==> src/rtl/motor_pkg.sv <==
// Shared state encodings and default parameters for the motor PWM driver.
package motor_pkg;

   typedef enum logic [1:0] {
      ST_OFF       = 2'b00,
      ST_RAMP_UP   = 2'b01,
      ST_ON        = 2'b10,
      ST_RAMP_DOWN = 2'b11
   } motor_state_t;

   localparam int DEF_PWM_BITS     = 8;
   localparam int DEF_PRESCALE     = 195;
   localparam int DEF_DUTY_MAX     = 255;
   localparam int DEF_RAMP_STEP    = 1;
   localparam int DEF_RAMP_PERIODS = 4;

endpackage

==> src/rtl/pwm_core.sv <==
// PWM timebase: prescaler, free-running period counter and registered duty comparator.
// period_end flags the last tick of each PWM period so duty updates land on cnt=0.
module pwm_core
   import motor_pkg::*;
#(
   parameter int PWM_BITS = DEF_PWM_BITS,
   parameter int PRESCALE = DEF_PRESCALE
) (
   input  logic                clk,
   input  logic                reset,
   input  logic [PWM_BITS-1:0] duty,
   output logic                pwm_out,
   output logic                period_end
);

   localparam int PS_W = (PRESCALE > 1) ? $clog2(PRESCALE) : 1;
   localparam logic [PS_W-1:0]     PS_LAST  = PS_W'(PRESCALE - 1);
   localparam logic [PS_W-1:0]     PS_ONE   = PS_W'(1'b1);
   localparam logic [PS_W-1:0]     PS_ZERO  = {PS_W{1'b0}};
   localparam logic [PWM_BITS-1:0] CNT_LAST = {PWM_BITS{1'b1}};
   localparam logic [PWM_BITS-1:0] CNT_ONE  = PWM_BITS'(1'b1);
   localparam logic [PWM_BITS-1:0] CNT_ZERO = {PWM_BITS{1'b0}};

   logic [PS_W-1:0]     presc_r;
   logic [PWM_BITS-1:0] cnt_r;
   logic                pwm_r;
   logic                pwm_tick_s;

   assign pwm_tick_s = (presc_r == PS_LAST);
   assign period_end = pwm_tick_s && (cnt_r == CNT_LAST);
   assign pwm_out    = pwm_r;

   // Prescaler, period counter and registered comparator (one clk lag from cnt).
   always_ff @(posedge clk) begin
      if (reset) begin
         presc_r <= PS_ZERO;
         cnt_r   <= CNT_ZERO;
         pwm_r   <= 1'b0;
      end else begin
         if (pwm_tick_s) begin
            presc_r <= PS_ZERO;
            cnt_r   <= cnt_r + CNT_ONE;
         end else begin
            presc_r <= presc_r + PS_ONE;
         end
         pwm_r <= (cnt_r < duty);
      end
   end

endmodule

==> src/rtl/motor_pwm_driver.sv <==
// Motor H-bridge driver: soft-start / soft-stop duty ramp FSM on top of pwm_core.
// Duty only moves on a ramp step, which always coincides with a PWM period boundary.
module motor_pwm_driver
   import motor_pkg::*;
#(
   parameter int PWM_BITS     = DEF_PWM_BITS,
   parameter int PRESCALE     = DEF_PRESCALE,
   parameter int DUTY_MAX     = DEF_DUTY_MAX,
   parameter int RAMP_STEP    = DEF_RAMP_STEP,
   parameter int RAMP_PERIODS = DEF_RAMP_PERIODS
) (
   input  logic                clk,
   input  logic                reset,
   input  logic                motor_on,
   output logic                pwm_out,
   output logic                bridge_en,
   output logic [PWM_BITS-1:0] duty,
   output logic                at_speed,
   output logic                stopped
);

   localparam int RC_W = (RAMP_PERIODS > 1) ? $clog2(RAMP_PERIODS) : 1;
   localparam logic [RC_W-1:0]     RC_LAST  = RC_W'(RAMP_PERIODS - 1);
   localparam logic [RC_W-1:0]     RC_ONE   = RC_W'(1'b1);
   localparam logic [RC_W-1:0]     RC_ZERO  = {RC_W{1'b0}};
   localparam logic [PWM_BITS:0]   STEP_W   = (PWM_BITS + 1)'(RAMP_STEP);
   localparam logic [PWM_BITS:0]   DMAX_W   = (PWM_BITS + 1)'(DUTY_MAX);
   localparam logic [PWM_BITS-1:0] DMAX_N   = PWM_BITS'(DUTY_MAX);
   localparam logic [PWM_BITS-1:0] DUTY_Z   = {PWM_BITS{1'b0}};

   motor_state_t        state_r, state_nx_s;
   logic [PWM_BITS-1:0] duty_r, duty_nx_s;
   logic [RC_W-1:0]     ramp_cnt_r, ramp_cnt_nx_s;
   logic                bridge_en_r, at_speed_r, stopped_r;
   logic                bridge_en_nx_s, at_speed_nx_s, stopped_nx_s;
   logic                period_end_s, ramping_s, ramp_step_s;
   logic [PWM_BITS:0]   sum_up_s, sum_dn_s;
   logic [PWM_BITS-1:0] duty_up_s, duty_dn_s;

   pwm_core #(
      .PWM_BITS (PWM_BITS),
      .PRESCALE (PRESCALE)
   ) u_pwm_core (
      .clk        (clk),
      .reset      (reset),
      .duty       (duty_r),
      .pwm_out    (pwm_out),
      .period_end (period_end_s)
   );

   assign duty      = duty_r;
   assign bridge_en = bridge_en_r;
   assign at_speed  = at_speed_r;
   assign stopped   = stopped_r;

   // State, duty, ramp counter and status flags register.
   always_ff @(posedge clk) begin
      if (reset) begin
         state_r     <= ST_OFF;
         duty_r      <= DUTY_Z;
         ramp_cnt_r  <= RC_ZERO;
         bridge_en_r <= 1'b0;
         at_speed_r  <= 1'b0;
         stopped_r   <= 1'b1;
      end else begin
         state_r     <= state_nx_s;
         duty_r      <= duty_nx_s;
         ramp_cnt_r  <= ramp_cnt_nx_s;
         bridge_en_r <= bridge_en_nx_s;
         at_speed_r  <= at_speed_nx_s;
         stopped_r   <= stopped_nx_s;
      end
   end

   // Ramp pacing and saturating duty arithmetic (borrow bit flags underflow).
   always_comb begin
      ramping_s   = (state_r == ST_RAMP_UP) || (state_r == ST_RAMP_DOWN);
      ramp_step_s = ramping_s && period_end_s && (ramp_cnt_r == RC_LAST);
      if (!ramping_s) begin
         ramp_cnt_nx_s = RC_ZERO;
      end else if (ramp_step_s) begin
         ramp_cnt_nx_s = RC_ZERO;
      end else if (period_end_s) begin
         ramp_cnt_nx_s = ramp_cnt_r + RC_ONE;
      end else begin
         ramp_cnt_nx_s = ramp_cnt_r;
      end
      sum_up_s = {1'b0, duty_r} + STEP_W;
      sum_dn_s = {1'b0, duty_r} - STEP_W;
      if (sum_up_s >= DMAX_W) begin
         duty_up_s = DMAX_N;
      end else begin
         duty_up_s = sum_up_s[PWM_BITS-1:0];
      end
      if (sum_dn_s[PWM_BITS]) begin
         duty_dn_s = DUTY_Z;
      end else begin
         duty_dn_s = sum_dn_s[PWM_BITS-1:0];
      end
   end

   // Next-state: a motor_on reversal takes priority over reaching the end value.
   always_comb begin
      state_nx_s = ST_OFF;
      case (state_r)
         ST_OFF: begin
            if (motor_on) state_nx_s = ST_RAMP_UP;
            else          state_nx_s = ST_OFF;
         end
         ST_RAMP_UP: begin
            if (!motor_on)                               state_nx_s = ST_RAMP_DOWN;
            else if (ramp_step_s && duty_up_s == DMAX_N) state_nx_s = ST_ON;
            else                                         state_nx_s = ST_RAMP_UP;
         end
         ST_ON: begin
            if (!motor_on) state_nx_s = ST_RAMP_DOWN;
            else           state_nx_s = ST_ON;
         end
         ST_RAMP_DOWN: begin
            if (motor_on)                                state_nx_s = ST_RAMP_UP;
            else if (ramp_step_s && duty_dn_s == DUTY_Z) state_nx_s = ST_OFF;
            else                                         state_nx_s = ST_RAMP_DOWN;
         end
         default: state_nx_s = ST_OFF;
      endcase
   end

   // Outputs: a step always follows the current state's direction.
   always_comb begin
      duty_nx_s = DUTY_Z;
      case (state_r)
         ST_OFF:       duty_nx_s = DUTY_Z;
         ST_RAMP_UP: begin
            if (ramp_step_s) duty_nx_s = duty_up_s;
            else             duty_nx_s = duty_r;
         end
         ST_ON:        duty_nx_s = DMAX_N;
         ST_RAMP_DOWN: begin
            if (ramp_step_s) duty_nx_s = duty_dn_s;
            else             duty_nx_s = duty_r;
         end
         default:      duty_nx_s = DUTY_Z;
      endcase
      bridge_en_nx_s = (state_nx_s != ST_OFF);
      at_speed_nx_s  = (state_nx_s == ST_ON);
      stopped_nx_s   = (state_nx_s == ST_OFF);
   end

endmodule
==> config.mk <==
export PLATFORM = ihp-sg13g2
export DESIGN_NAME = motor_pwm_driver
export DESIGN_NICKNAME = d
export VERILOG_FILES = /design/src/rtl/motor_pkg.sv /design/src/rtl/pwm_core.sv /design/src/rtl/motor_pwm_driver.sv
export SDC_FILE = /design/constraint.sdc
export NUM_CORES = 1
export LEC_CHECK = 0
export BUFFER_PORTS_ARGS = -buffer_cell sg13g2_buf_2
export CORE_MARGIN = 20
export CORE_UTILIZATION = 45
export DETAILED_ROUTE_END_ITERATION = 10
export PLACE_DENSITY_LB_ADDON = 0.05
export SLEW_MARGIN = 20
export SYNTH_ARGS = -nofsm -noshare
export SYNTH_HDL_FRONTEND = slang
export SYNTH_SLANG_ARGS = --single-unit
==> constraint.sdc <==
create_clock -name clk -period 2.1 [get_ports clk]
set_input_delay 0.42 -clock clk [delete_from_list [all_inputs] [get_ports clk]]
set_output_delay 0.42 -clock clk [all_outputs]
set_load 0.02 [all_outputs]
==> ihp-sg13g2_excerpts/config.mk <==
# From ihp-sg13g2/config.mk (excerpt)
# The design's config.mk overrides what is set with ?=.
export DONT_USE_CELLS += \
sg13g2_lgcp_1 \
sg13g2_sighold \
sg13g2_slgcp_1 \
sg13g2_dfrbp_2
export IO_PLACER_V ?= Metal2
export IO_PLACER_H ?= Metal3
export CORE_MARGIN ?= 17.5
export PLACE_DENSITY ?= 0.65
export MIN_ROUTING_LAYER    ?= Metal2
export MAX_ROUTING_LAYER    ?= Metal5
==> ihp-sg13g2_excerpts/tech.lef <==
# From ihp-sg13g2/lef/sg13g2_tech.lef (excerpt)
LAYER Metal2
  TYPE ROUTING ;
  DIRECTION VERTICAL ;
  PITCH 0.48 ;
  WIDTH 0.20 ;
END Metal2
LAYER Metal3
  TYPE ROUTING ;
  DIRECTION HORIZONTAL ;
  PITCH 0.42 ;
  WIDTH 0.20 ;
END Metal3
LAYER Metal4
  TYPE ROUTING ;
  DIRECTION VERTICAL ;
  PITCH 0.48 ;
  WIDTH 0.20 ;
END Metal4
LAYER Metal5
  TYPE ROUTING ;
  DIRECTION HORIZONTAL ;
  PITCH 0.42 ;
  WIDTH 0.20 ;
END Metal5
# From ihp-sg13g2/lef/sg13g2_stdcell.lef (excerpt)
SITE CoreSite
  CLASS CORE ;
  SIZE 0.48 BY 3.78 ;
END CoreSite
==> ihp-sg13g2_excerpts/setRC.tcl <==
# From ihp-sg13g2/setRC.tcl (excerpt)
# Resistance in kohm and capacitance in pF, per um of wire. Final timing uses extracted values instead.
set_layer_rc -layer Metal2 -resistance 2.53519E-03 -capacitance 1.69121E-04
set_layer_rc -layer Metal3 -resistance 1.54329E-03 -capacitance 1.82832E-04
set_layer_rc -layer Metal4 -resistance 6.31424E-04 -capacitance 1.66454E-04
set_layer_rc -layer Metal5 -resistance 6.84051E-04 -capacitance 8.57431E-05
set_wire_rc -signal -resistance 2.07259E-03 -capacitance 1.73072E-04
set_wire_rc -clock -resistance 2.48603E-03 -capacitance 1.44812E-04
==> ihp-sg13g2_excerpts/cells.lib <==
/* Parts of the Liberty data used for synthesis and timing (excerpt, values as in the source). It
   holds, for a selection of cell families, the type with the most total area after synthesis (run
   1). Some cells of the worst setup path after layout (run 1) are included. Delay tables are given
   for some arcs of that path, cut to the rows and columns near its slews and loads. Where several
   tables fit an arc's edges, the slowest sets its delay; tables that set no delay on this path are
   left out. Everything else is left out. */
/* ihp-sg13g2/lib/sg13g2_stdcell_typ_1p20V_25C.lib */
library (sg13g2_stdcell_typ_1p20V_25C) {
  delay_model : table_lookup;
  capacitive_load_unit (1,pf);
  leakage_power_unit : "1pW";
  time_unit : "1ns";
  voltage_unit : "1V";
  nom_temperature : 25;
  nom_voltage : 1.2;
  operating_conditions (sg13g2_stdcell_typ_1p20V_25C) {
    process : 1;
    temperature : 25;
    voltage : 1.2;
  }
  lu_table_template (TIMING_DELAY_7x7ds1) {
    variable_1 : input_net_transition;
    variable_2 : total_output_net_capacitance;
  }
  cell (sg13g2_a21o_1) {
    area : 12.7008;
    pin (X) {
      direction : "output";
      function : "((A1*A2)+B1)";
      timing () {
        related_pin : "A2";
        timing_sense : positive_unate;
        timing_type : combinational;
        when : "!B1";
        cell_rise (TIMING_DELAY_7x7ds1) {
          index_1 ("0.0966, 0.174");
          index_2 ("0.001, 0.0234");
          values ( \
            "0.117911, 0.188922", \
            "0.142171, 0.214277" \
          );
        }
      }
    }
    pin (A1) {
      direction : "input";
      capacitance : 0.00271758;
      rise_capacitance : 0.00270998;
      fall_capacitance : 0.00272519;
    }
    pin (A2) {
      direction : "input";
      capacitance : 0.00280734;
      rise_capacitance : 0.00285139;
      fall_capacitance : 0.00276328;
    }
    pin (B1) {
      direction : "input";
      capacitance : 0.00263163;
      rise_capacitance : 0.00269596;
      fall_capacitance : 0.00256731;
    }
  }
  cell (sg13g2_a221oi_1) {
    area : 14.5152;
    cell_leakage_power : 157.856;
    pin (Y) {
      direction : "output";
      function : "!((A1*A2)+(B1*B2)+C1)";
    }
    pin (A1) {
      direction : "input";
      capacitance : 0.00296655;
      rise_capacitance : 0.00294125;
      fall_capacitance : 0.00299185;
    }
    pin (A2) {
      direction : "input";
      capacitance : 0.00300247;
      rise_capacitance : 0.00305076;
      fall_capacitance : 0.00295419;
    }
    pin (B1) {
      direction : "input";
      capacitance : 0.00292453;
      rise_capacitance : 0.00291621;
      fall_capacitance : 0.00293285;
    }
    pin (B2) {
      direction : "input";
      capacitance : 0.00302059;
      rise_capacitance : 0.00308525;
      fall_capacitance : 0.00295594;
    }
    pin (C1) {
      direction : "input";
      capacitance : 0.0028559;
      rise_capacitance : 0.00293337;
      fall_capacitance : 0.00277843;
    }
  }
  cell (sg13g2_and4_1) {
    area : 14.5152;
    pin (X) {
      direction : "output";
      function : "(A*B*C*D)";
      timing () {
        related_pin : "B";
        timing_sense : positive_unate;
        timing_type : combinational;
        cell_rise (TIMING_DELAY_7x7ds1) {
          index_1 ("0.0186, 0.0966");
          index_2 ("0.0234, 0.039");
          values ( \
            "0.210797, 0.255763", \
            "0.240545, 0.285983" \
          );
        }
      }
    }
    pin (A) {
      direction : "input";
      capacitance : 0.00236977;
      rise_capacitance : 0.0023564;
      fall_capacitance : 0.00238314;
    }
    pin (B) {
      direction : "input";
      capacitance : 0.00249579;
      rise_capacitance : 0.00253026;
      fall_capacitance : 0.00246131;
    }
    pin (C) {
      direction : "input";
      capacitance : 0.00249119;
      rise_capacitance : 0.00253497;
      fall_capacitance : 0.00244741;
    }
    pin (D) {
      direction : "input";
      capacitance : 0.00249915;
      rise_capacitance : 0.00255237;
      fall_capacitance : 0.00244592;
    }
  }
  cell (sg13g2_buf_1) {
    area : 7.2576;
    pin (X) {
      direction : "output";
      function : "A";
      timing () {
        related_pin : "A";
        timing_sense : positive_unate;
        timing_type : combinational;
        cell_fall (TIMING_DELAY_7x7ds1) {
          index_1 ("0.174, 0.3294, 0.6408");
          index_2 ("0.039, 0.0648");
          values ( \
            "0.198522, 0.256115", \
            "0.229552, 0.287209", \
            "0.27227, 0.32979" \
          );
        }
      }
    }
    pin (A) {
      direction : "input";
      capacitance : 0.00226339;
      rise_capacitance : 0.00229273;
      fall_capacitance : 0.00223405;
    }
  }
  cell (sg13g2_dfrbpq_1) {
    area : 48.9888;
    cell_leakage_power : 510.516;
    pin (Q) {
      direction : "output";
      function : "IQ";
      timing () {
        related_pin : "CLK";
        timing_sense : non_unate;
        timing_type : rising_edge;
        cell_rise (TIMING_DELAY_7x7ds1) {
          index_1 ("0.0186, 0.0966");
          index_2 ("0.001, 0.0234");
          values ( \
            "0.156312, 0.221556", \
            "0.193883, 0.259702" \
          );
        }
      }
    }
    pin (CLK) {
      direction : "input";
      capacitance : 0.00276968;
      rise_capacitance : 0.00296935;
      fall_capacitance : 0.00253673;
    }
    pin (D) {
      direction : "input";
      capacitance : 0.00141962;
      rise_capacitance : 0.00140953;
      fall_capacitance : 0.00142972;
    }
    pin (RESET_B) {
      direction : "input";
      capacitance : 0.00508666;
      rise_capacitance : 0.00509659;
      fall_capacitance : 0.00507838;
    }
    ff (IQ,IQN) {
      clear : "RESET_B'";
      clocked_on : "CLK";
      next_state : "D";
    }
  }
  cell (sg13g2_nand3_1) {
    area : 9.072;
    pin (Y) {
      direction : "output";
      function : "!(A*B*C)";
      timing () {
        related_pin : "A";
        timing_sense : negative_unate;
        timing_type : combinational;
        cell_fall (TIMING_DELAY_7x7ds1) {
          index_1 ("0.0186, 0.0966, 0.174");
          index_2 ("0.001, 0.0234, 0.039");
          values ( \
            "0.0439296, 0.180243, 0.273306", \
            "0.0694206, 0.217081, 0.310674", \
            "0.0856332, 0.252329, 0.347774" \
          );
        }
      }
    }
    pin (A) {
      direction : "input";
      capacitance : 0.00287977;
      rise_capacitance : 0.00291574;
      fall_capacitance : 0.0028438;
    }
    pin (B) {
      direction : "input";
      capacitance : 0.00300949;
      rise_capacitance : 0.00311491;
      fall_capacitance : 0.00290407;
    }
    pin (C) {
      direction : "input";
      capacitance : 0.00297917;
      rise_capacitance : 0.00310025;
      fall_capacitance : 0.00285809;
    }
  }
  cell (sg13g2_nor2_1) {
    area : 7.2576;
    cell_leakage_power : 82.9235;
    pin (Y) {
      direction : "output";
      function : "!(A+B)";
    }
    pin (A) {
      direction : "input";
      capacitance : 0.00304068;
      rise_capacitance : 0.00301218;
      fall_capacitance : 0.00306918;
    }
    pin (B) {
      direction : "input";
      capacitance : 0.00291906;
      rise_capacitance : 0.00299277;
      fall_capacitance : 0.00284534;
    }
  }
  cell (sg13g2_nor2b_2) {
    area : 12.7008;
    pin (Y) {
      direction : "output";
      function : "!(A+!B_N)";
      timing () {
        related_pin : "B_N";
        timing_sense : positive_unate;
        timing_type : combinational;
        cell_rise (TIMING_DELAY_7x7ds1) {
          index_1 ("0.0186, 0.0966");
          index_2 ("0.001, 0.0468");
          values ( \
            "0.0785573, 0.213982", \
            "0.116584, 0.252127" \
          );
        }
      }
    }
    pin (A) {
      direction : "input";
      capacitance : 0.00567165;
      rise_capacitance : 0.00582798;
      fall_capacitance : 0.00551533;
    }
    pin (B_N) {
      direction : "input";
      capacitance : 0.00268047;
      rise_capacitance : 0.00272502;
      fall_capacitance : 0.00263592;
    }
  }
}
Use of the excerpt's cells after synthesis (run 1)
Cells by type: dfrbpq_1 (count 32, area 1567.6 µm²); nor2_1 (count 30, area 217.7 µm²); a221oi_1 (count 13, area 188.7 µm²); nand3_1 (count 13, area 117.9 µm²); a21o_1 (count 6, area 76.2 µm²); and4_1 (count 2, area 29.0 µm²); buf_1 (count 4, area 29.0 µm²); nor2b_2 (count 1, area 12.7 µm²); types not in the excerpt (27) (count 157, area 1634.6 µm²); all cells (count 258, area 3873.6 µm²).

Worst setup path after layout (run 1), arc by arc
Extracted parasitics: loads include the wires, and delays are computed at the effective capacitance, not at the whole load.

Path kind: register -> register. Launch clock arrival: 0.2252 ns.

Arcs: dfrbpq_1 (timing arc CLK->Q, transitions rise->rise, wire delay to the input 0.0000 ns, input slew 0.0361 ns, fanout 4, load capacitance 0.0166 pF, cell delay 0.2103 ns); nor2b_2 (timing arc B_N->Y, transitions rise->rise, wire delay to the input 0.0001 ns, input slew 0.0756 ns, fanout 2, load capacitance 0.0073 pF, cell delay 0.1250 ns); and4_1 (timing arc B->X, transitions rise->rise, wire delay to the input 0.0001 ns, input slew 0.0574 ns, fanout 8, load capacitance 0.0348 pF, cell delay 0.2582 ns); nand3_1 (timing arc A->Y, transitions rise->fall, wire delay to the input 0.0005 ns, input slew 0.1567 ns, fanout 4, load capacitance 0.0190 pF, cell delay 0.2127 ns); buf_1 (timing arc A->X, transitions fall->fall, wire delay to the input 0.0003 ns, input slew 0.1920 ns, fanout 8, load capacitance 0.0399 pF, cell delay 0.2037 ns); nor4_2 (timing arc C->Y, transitions fall->rise, wire delay to the input 0.0004 ns, input slew 0.1296 ns, fanout 2, load capacitance 0.0096 pF, cell delay 0.1748 ns); a21o_1 (timing arc A2->X, transitions rise->rise, wire delay to the input 0.0001 ns, input slew 0.1493 ns, fanout 1, load capacitance 0.0019 pF, cell delay 0.1374 ns).

Arrival time: 1.5488 ns. Data required time: 2.2115 ns. Slack: 0.6627 ns.

==> flow_metrics.tcl, run 1 <==
set metrics [dict create \
    pwr-share-clk_pct 19.2 \
    p_seq_share_pct 58.4 \
    clock_path_buffers 2 \
    clk_pin_slew_ns 0.04 \
    r2r-start "u_pwm_core.presc_r[1]" \
    synthXorXnorAreaFrac_pct 7.12 \
    hold_end "u_pwm_core.cnt_r[2]" \
    powerDensity_mw_per_mm2 373 \
    grt_setup_unrepaired "no" \
    reg2regPathDepth 6 \
    io_pins 15 \
    final_nets 318 \
    numCtsBuffers 9 \
    tightestPinTransition_ns 0.354 \
    cts_hold_buf 0 \
    setup_slack_ns 0.663 \
    antenna_found_initial 0 \
    cts_num_sinks 32 \
    crit_type "flip-flop to flip-flop" \
    row_count 23 \
    finalInstanceArea_mm2 0.00425 \
    hold_violations 0 \
    grt_pass1_wl_um 11100 \
    grt_max_degree 9 \
    fin_tns_setup_ns 0 \
    grtUsageTotal_pct 5.68 \
    startpoint_type "flip-flop" \
    hpwl_um 5300 \
    status "finished clean" \
    crit_start "u_pwm_core.presc_r[1]" \
    avgSynthCellArea_um2 15.0 \
    taps 0 \
    synth.largest_area_cell "dfrbpq_1" \
    area_growth_pct 9.74 \
    postCtsSetupBuffers 0 \
    netlist_area_mm2 0.00387 \
    yosys.area.top_type_share_pct 40.5 \
    htree_levels 3 \
    cap_violations 0 \
    whs_path_depth 2 \
    p_sw_uw 404 \
    drc 0 \
    synth_comb_area_leader "simple AND/OR/NAND/NOR gates" \
    ir_drop_uv 3110 \
    regToRegEndpoint "stopped" \
    wire_per_inst_um 22.5 \
    drive_above_1_share_pct 9.90 \
    yosys_warnings 1 \
    cp.arrival_ns 1.55 \
    dieArea_mm2 0.0176 \
    maxSlewViolCount 0 \
    fin_skew_ns 0.00721 \
    p_leak_nw 244 \
    grt_overflow_total 0 \
    slew-limit-headroom_pct 85.9 \
    swShare_pct 25.4 \
    crit_required_ns 2.21 \
    start_util_pct 48.3 \
    yosys.area_share.simple_pct 30.2 \
    core_mm2 0.00801 \
    min_from "u_pwm_core.cnt_r[2]" \
    io_buffers 14 \
    via_per_inst 6.22 \
    antenna-diode-count 0 \
    synth-seq-cells 32 \
    setup_viol 0 \
    synth.area.mux_share_pct 0 \
    fmax_mhz 696 \
    die_y_um 133 \
    pre_cts_slack_ns 0.690 \
    synth.area.top_cells "dfrbpq_1, nor2_1, a221oi_1, xnor2_1, nand2_1" \
    ant_nets 0 \
    min_period_over_period_pct 68.4 \
    clk_latency_ns 0.23 \
    worstPathMaxFanout 8 \
    drt-initial-drc-count 84 \
    hp-class "flip-flop to flip-flop" \
    reg2reg_slack_ns 0.66 \
    synth_compound_area_share_pct 14.3 \
    placed_area_mm2 0.00412 \
    dr_total_vias 1948 \
    ys_seq_area_share_pct 40.5 \
    cts-root-buf "buf_4" \
    cts_tree "built" \
    mostFrequentLayoutCells "dfrbpq_1, tiehi, nor2_1" \
    p_int_mw 1.18 \
    synth_cells 258 \
    period_minus_slack_ns 1.44 \
    grt_pass1_vias 1946 \
    power_frac_comb_pct 22.4 \
    synth_cell_types 35 \
    utilization_pct 53.1 \
    totalWireLength_um 7050 \
    die_w_um 133 \
    drv_fanout 0 \
    fillerInstances 489 \
    dr.pass1.iters 4 \
    cp-end-kind "flip-flop" \
    cts-resized-gates 0 \
    place_congestion 0.465 \
]
## worst max-delay path by stage
stage / endpoint / slack (ns)
6_report: stopped / 0.66
3_3_place_gp: duty[4] / 0.74
4_1_cts: stopped / 0.67
2_1_floorplan: duty[6] / 0.89
5_1_grt: stopped / 0.55
3_5_place_dp: stopped / 0.69
## cell type report
| cell class | count | area (um2) | area share [%] |
|---|---|---|---|
| clock buffer | 9 | 131 | 3.07 |
| inverter | 14 | 76.2 | 1.79 |
| multi-input combinational | 196 | 2000 | 47.1 |
| sequential | 32 | 1570 | 36.9 |
| tie | 32 | 232 | 5.46 |
| timing repair buffer | 30 | 243 | 5.72 |
## sequential cells by signal (all words and copies together) (netlist names)
register / count
stopped: 1
u_pwm_core.cnt_r: 8
at_speed: 1
state_r: 2
bridge_en: 1
duty: 8
u_pwm_core.presc_r: 8
u_pwm_core.pwm_out: 1
ramp_cnt_r: 2
## kinds of logic after synthesis
logic type | count (synthesis)
and+or+nand+nor | 127
DFF | 32
AOI/OAI and AO/OA | 50
xor gates and xnor gates | 19
other | 1
buffers and inverters | 29
## worst max-delay path: stages (launching register included)
cell and delay, ns:
dfrbpq_1 0.21, nor2b_2 0.12, and4_1 0.26, nand3_1 0.21
buf_1 0.20, nor4_2 0.17, a21o_1 0.14
## metal layers
| layer | GRT usage (%) | wire length (um) | up-vias |
|---|---|---|---|
| Metal1 | - | - | 1021 |
| Metal2 | 13.0 | 3530 | 895 |
| Metal3 | 10.0 | 3410 | 32 |
| Metal4 | 0 | 100 | 0 |
| Metal5 | 0 | 0 | - |
## power groups by stage
stage | combinational, mW | clock, mW | sequential, mW
2_1_floorplan | 0.258 | 0 | 0.945
3_3_place_gp | 0.354 | 0 | 0.937
3_5_place_dp | 0.349 | 0 | 0.936
4_1_cts | 0.351 | 0.316 | 0.927
5_1_grt | 0.386 | 0.339 | 0.931
6_report | 0.355 | 0.304 | 0.927
## synth_stat cells
library cell and number:
a21o_1 6, a21oi_1 13, a221oi_1 13, a22oi_1 5, and2_1 3, and3_1 1, and4_1 2, buf_1 4
buf_16 1, buf_2 3, buf_4 5, buf_8 2, dfrbpq_1 32, inv_1 14, nand2_1 21, nand2b_1 6
nand3_1 13, nand4_1 10, nor2_1 30, nor2_2 2, nor2b_1 5, nor2b_2 1, nor3_1 11, nor3_2 1
nor4_1 8, nor4_2 2, o21ai_1 13, or2_1 6, or2_2 1, or3_1 1, or4_1 2, or4_2 1
tiehi 1, xnor2_1 12, xor2_1 7
## through the flow
| stage | cells | total power, mW | hold WS, ns |
|---|---|---|---|
| 2_1_floorplan | 289 | 1.20 | 0.294 |
| 3_3_place_gp | 304 | 1.29 | 0.325 |
| 3_5_place_dp | 304 | 1.29 | 0.326 |
| 4_1_cts | 313 | 1.59 | 0.338 |
| 5_1_grt | 313 | 1.66 | 0.362 |
| 6_report | 313 | 1.59 | 0.335 |
(Power assumes the default switching activity.)
==> run 2: changes to the inputs <==
- ABC_AREA: default -> 1
- clock period: 2.1 -> 1.3 ns (I/O delays scaled with it)
==> run 2 against run 1 <==
  * The flow now finishes with violations (negative setup slack)
  * Worst hold slack worse by 0.14 ns
  * Synthesized cell count up 10%
  * Clock skew grew 0.0014 ns
  * Non-clock buffer count is 82 higher
  * Clock power increased by 89%
  * Utilization up 12 points
  * Sequential share of layout area decreased by 6.0 points
  * Register-to-register slack worse by 0.80 ns
  * Via count rose by 13%
  * Design area up 20%
  * Setup slack worse by 0.80 ns
  * First-iteration DRC count shrank 27%
  * Critical path type unchanged
  * Highest routed layer unchanged
==> flow_metrics.tcl, run 2 <==
set metrics [dict create \
    min_period_over_period_pct 110 \
    pre_cts_slack_ns -0.112 \
    htree_levels 3 \
    dr.pass1.iters 4 \
    start_util_pct 46.8 \
    critPathBufInv 4 \
    cap_violations 0 \
    wire_per_inst_um 16.8 \
    dieArea_mm2 0.0169 \
    yosys.area.top_type_share_pct 42.9 \
    hold_end "duty[6]" \
    hp-class "input pin to flip-flop" \
    antenna-diode-count 0 \
    die_y_um 130 \
    startpoint_type "flip-flop" \
    grt_overflow_total 0 \
    wirelength_metal2_um 4090 \
    path_cells "buf_1 > nand2_2 > inv_2 > nand2_2 > buf_1 > o21ai_1 > nand2_2 > inv_2 > a21oi_2 > nor2_2 > nand3b_1 > a21oi_1 > nand2_2 > nand2_2 > nand2_1" \
    placed_area_mm2 0.00454 \
    die_w_um 130 \
    fmax_mhz 696 \
    dp.cells 399 \
    row_count 23 \
    yosysMostFrequentCell "nand2_1" \
    place_congestion 0.487 \
    synth_cells 285 \
    cpPeakStageDelay_ns 0.20 \
    path_depth 15 \
    ir_drop_uv 5770 \
    worstPathMaxFanout 3 \
    numCtsBuffers 9 \
    setup_viol 15 \
    cp.arrival_ns 1.54 \
    grt_busiest_layer "Metal2" \
    cp_slowest_cell "dfrbpq_2" \
    totalWireLength_um 7370 \
    avgSynthCellArea_um2 12.8 \
    drive_above_1_share_pct 21.9 \
    reg2reg_slack_ns -0.14 \
    gr-usage-metal3_pct 9.66 \
    status "finished, violations left" \
    io_pins 15 \
    grt_setup_unrepaired "yes" \
    cp-end-kind "flip-flop" \
    maxSlewViolCount 0 \
    via_per_inst 5.02 \
    synth-seq-cells 32 \
    dr_total_vias 2204 \
    yosys_warnings 1 \
    final_nets 437 \
    powerDensity_mw_per_mm2 523 \
    drt-initial-drc-count 61 \
    synth.largest_area_cell "dfrbpq_1" \
    wl_metal3_um 3080 \
    r2r-start "duty[0]" \
    min_from "reset" \
    clk_pin_slew_ns 0.04 \
    grt_pass1_wl_um 12200 \
    netlist_area_mm2 0.00365 \
    cp_common_cell "nand2_2" \
    globalRoutemetal2Util_pct 16.0 \
    period_minus_slack_ns 1.44 \
    layout_commonest_cell "buf_1" \
    slew-limit-headroom_pct 89.9 \
    mostFrequentLayoutCells "buf_1, inv_1, nand2_1, nor2_1, tiehi" \
    whs_ns 0.193 \
    ant_nets 0 \
    setup_slack_ns -0.136 \
    drv_fanout 0 \
    use_metal4_pct 0 \
    metal4_length_um 197 \
    fin_cells 439 \
    cts_num_sinks 32 \
    synth_cell_types 24 \
    crit_type "flip-flop to flip-flop" \
    grt_max_degree 9 \
    taps 0 \
    reg2regPathDepth 15 \
    io_buffers 14 \
    cts_tree "built" \
    finalInstanceArea_mm2 0.00511 \
    clock_path_buffers 2 \
    violations "negative setup slack" \
    grtUsageTotal_pct 6.21 \
    ys_seq_area_share_pct 42.9 \
    core_mm2 0.00780 \
    hold_violations 0 \
    p_leak_nw 183 \
    hpwl_um 5470 \
    whs_path_depth 2 \
    antenna_found_initial 0 \
    cts-root-buf "buf_4" \
    path_delay_family "simple AND/OR/NAND/NOR gates" \
    synth_common_cells "nand2_1, inv_1, nor2_1" \
    synth_top_flop_cell "dfrbpq_1" \
    area_growth_pct 39.8 \
    fin_skew_ns 0.00864 \
    regToRegEndpoint "bridge_en" \
    crit_required_ns 1.41 \
    fillerInstances 464 \
    tightestPinTransition_ns 0.253 \
    clk_latency_ns 0.23 \
    synth.area.top_cells "dfrbpq_1, nand2_1, nor2_1, inv_1, a21oi_1" \
    grt_pass1_vias 2189 \
    drc 0 \
]
==> run 2: cells by family (layout without fill, tap and decap cells) <==
group	Yosys count	after routing	synth area share, %
AO/OA/AOI/OAI	51	51	13.3
other	1	32	0.199
AND/OR/NAND/NOR	149	149	34.2
XOR/XNOR	5	5	1.99
flip-flops	32	32	42.9
buffers and inverters	47	170	7.45
==> run 2: routing by layer <==
metal,vias to the layer above,part of all wire [%]
Metal4,0,2.7
Metal1,1222,-
Metal5,-,0
Metal2,941,55
Metal3,41,42
==> run 2: worst max-delay path by stage <==
| stage | endpoint | start | slack, ns |
|---|---|---|---|
| 5_1_grt | stopped | duty[0] | -0.25 |
| 4_1_cts | bridge_en | u_pwm_core.cnt_r[1] | -0.10 |
| 6_report | bridge_en | duty[0] | -0.14 |
| 3_5_place_dp | bridge_en | u_pwm_core.presc_r[1] | -0.11 |
| 2_1_floorplan | stopped | duty[0] | -0.08 |
| 3_3_place_gp | bridge_en | duty[0] | -0.07 |
==> run 2: what timing repair did <==
| item | in CTS | in global routing |
|---|---|---|
| resized for setup | 19 | 31 |
| endpoints found under the setup margin | 16 | 19 |
| hold buffers | 0 | 0 |
| hold endpoints to repair | 0 | 0 |
| pin swaps | 14 | 25 |
| setup buffers | 14 | 11 |
==> run 2: metrics by stage <==
step	TNS, ns	util, %	total power [mW]
after floorplan	-0.331	-	1.81
after global placement	-0.668	58.2	2.03
after detailed placement	-1.13	58.2	2.03
after CTS	-0.918	62.9	2.63
after global routing	-3.01	65.5	2.81
final	-1.33	65.5	2.67
==> run 2: cell type report <==
class	count	area, um2	area share (%)
clock buffers	16	181	3.55
flip-flops and latches	32	1580	30.9
repair buffers	112	922	18.0
tie cells	32	232	4.55
inverters	42	252	4.94
multi-input cells	205	1940	38.0
==> run 2: report_power, final <==
part           total [mW]  internal (mW)  switching, mW
Clock               0.575          0.314          0.262
Combinational       0.660          0.278          0.383
Sequential           1.44           1.41         0.0271
Total                2.67           2.00          0.672
==> run 3: changes to the inputs <==
- BUFFER_PORTS_ARGS: -buffer_cell sg13g2_buf_2 -> default
- DONT_BUFFER_PORTS: default -> 1
- HOLD_SLACK_MARGIN: default -> 0.03
==> run 3 against run 2 <==
  * The flow still finishes with violations (negative setup slack)
  * Via count rose by 2.6%
  * Wire length increased by 3.3%
  * Sequential share of layout area rose by 0.64 points
  * Critical path depth down 2
  * Total power shrank 0.58%
  * Utilization fell by 1.2 points
  * Clock power is essentially flat
  * Sequential power barely moved
  * Worst hold slack worse by 0.10 ns
  * Critical path type unchanged
  * Critical endpoint unchanged
  * Largest cell class unchanged
  * Highest routed layer is now Metal5
==> flow_metrics.tcl, run 3 (synthesis results as in run 2) <==
set metrics [dict create \
    reg2regPathDepth 13 \
    ant_nets 0 \
    wirelength_metal2_um 4190 \
    violations "negative setup slack" \
    fillerInstances 444 \
    grt_pass1_wl_um 11800 \
    p_leak_nw 192 \
    die_w_um 130 \
    startpoint_type "flip-flop" \
    wl_metal3_um 3110 \
    maxSlewViolCount 0 \
    dp.cells 398 \
    dr_total_vias 2261 \
    htree_levels 3 \
    cp-end-kind "flip-flop" \
    drt-initial-drc-count 79 \
    place_congestion 0.479 \
    p_sw_uw 677 \
    pwr-share-clk_pct 21.6 \
    power_frac_comb_pct 23.9 \
    cts-root-buf "buf_4" \
    slew-limit-headroom_pct 90.9 \
    crit_type "flip-flop to flip-flop" \
    totalWireLength_um 7610 \
    cts_tree "built" \
    cap_violations 0 \
    start_util_pct 46.8 \
    grt_setup_unrepaired "yes" \
    fin_skew_ns 0.00477 \
    core_mm2 0.00780 \
    drc 0 \
    utilization_pct 64.3 \
    mostFrequentLayoutCells "buf_1, inv_1, nor2_1, tiehi, nand2_1" \
    worstPathMaxFanout 4 \
    numCtsBuffers 9 \
    hpwl_um 5510 \
    placed_area_mm2 0.00451 \
    cp.arrival_ns 1.58 \
    hp-class "input pin to flip-flop" \
    clk_latency_ns 0.22 \
    whs_ns 0.0894 \
    swShare_pct 25.5 \
    status "finished, violations left" \
    die_y_um 130 \
    via_per_inst 5.17 \
    grtUsageTotal_pct 6.08 \
    fin_cells 437 \
    io_pins 15 \
    antenna_found_initial 0 \
    crit_end "bridge_en" \
    p_seq_share_pct 54.5 \
    drv_fanout 0 \
    powerDensity_mw_per_mm2 529 \
    p_total_mw 2.66 \
    whs_path_depth 1 \
    dr.pass1.iters 4 \
    antenna-diode-count 0 \
    metal4_length_um 302 \
    min_period_over_period_pct 113 \
    fin_tns_setup_ns -1.16 \
    fmax_mhz 682 \
    crit_required_ns 1.41 \
    cts_hold_buf 0 \
    p_int_mw 1.98 \
    setup_slack_ns -0.167 \
    grt_overflow_total 0 \
    crit_start "duty[0]" \
    final_nets 435 \
    hold_violations 0 \
    dieArea_mm2 0.0169 \
    cts_num_sinks 32 \
    pre_cts_slack_ns -0.118 \
    reg2reg_slack_ns -0.17 \
    clock_path_buffers 2 \
    io_buffers 0 \
    grt_max_degree 13 \
    taps 0 \
    tightestPinTransition_ns 0.229 \
    row_count 23 \
    period_minus_slack_ns 1.47 \
    wire_per_inst_um 17.4 \
    r2r-start "duty[0]" \
    drive_above_1_share_pct 19.0 \
    layout_commonest_cell "buf_1" \
    finalInstanceArea_mm2 0.00502 \
    area_growth_pct 37.3 \
    ir_drop_uv 4530 \
    clk_pin_slew_ns 0.04 \
    setup_viol 13 \
    grt_pass1_vias 2143 \
    regToRegEndpoint "bridge_en" \
]
run 3: critical path, cell delays in order (launching register included):
cell,delay (ns)
dfrbpq_2,0.20
nor2_2,0.09
nand3_1,0.15
nor3_2,0.14
buf_2,0.12
nand2_2,0.07
nor2_2,0.08
a21oi_2,0.04
nor2_2,0.06
nand3_1,0.11
nand2_1,0.07
nand3_1,0.09
nand2_2,0.07
nand2_2,0.05
run 3: power groups by stage:
stage	sequential, mW	combinational, mW	clock [mW]
global placement	1.46	0.553	0
floorplan	1.48	0.329	0
global route	1.45	0.691	0.637
detailed placement	1.46	0.554	0
CTS	1.45	0.562	0.596
finish	1.45	0.635	0.574
run 3: worst min path at each step:
stage                  start            end  slack [ns]
6_report               reset        duty[6]        0.09
5_1_grt                reset        duty[6]        0.06
2_1_floorplan  ramp_cnt_r[1]  ramp_cnt_r[1]        0.27
4_1_cts                reset        duty[6]        0.08
3_5_place_dp   ramp_cnt_r[1]  ramp_cnt_r[1]        0.29
3_3_place_gp   ramp_cnt_r[1]  ramp_cnt_r[1]        0.29
run 3: final cells by class:
type                    instances  area (um2)  share of cell area [%]
multi-input cells             205        1950                    38.9
clock buffers                  16         181                    3.62
inverters                      42         247                    4.92
tie cells                      32         232                    4.63
repair buffers                110         822                    16.4
flip-flops and latches         32        1580                    31.5
run 3: per-layer routing:
| metal | global-route usage, % | share of wire (%) | vias up |
|---|---|---|---|
| Metal3 | 9.62 | 41 | 62 |
| Metal4 | 0.0554 | 4.0 | 2 |
| Metal1 | - | - | 1215 |
| Metal5 | 0 | 0.11 | - |
| Metal2 | 15.4 | 55 | 982 |
run 3: timing repair:
action / 4_1_cts / 5_1_grt
setup buffers: 14 / 10
pin swaps: 12 / 18
resized for setup: 16 / 30
setup endpoints to repair: 16 / 20
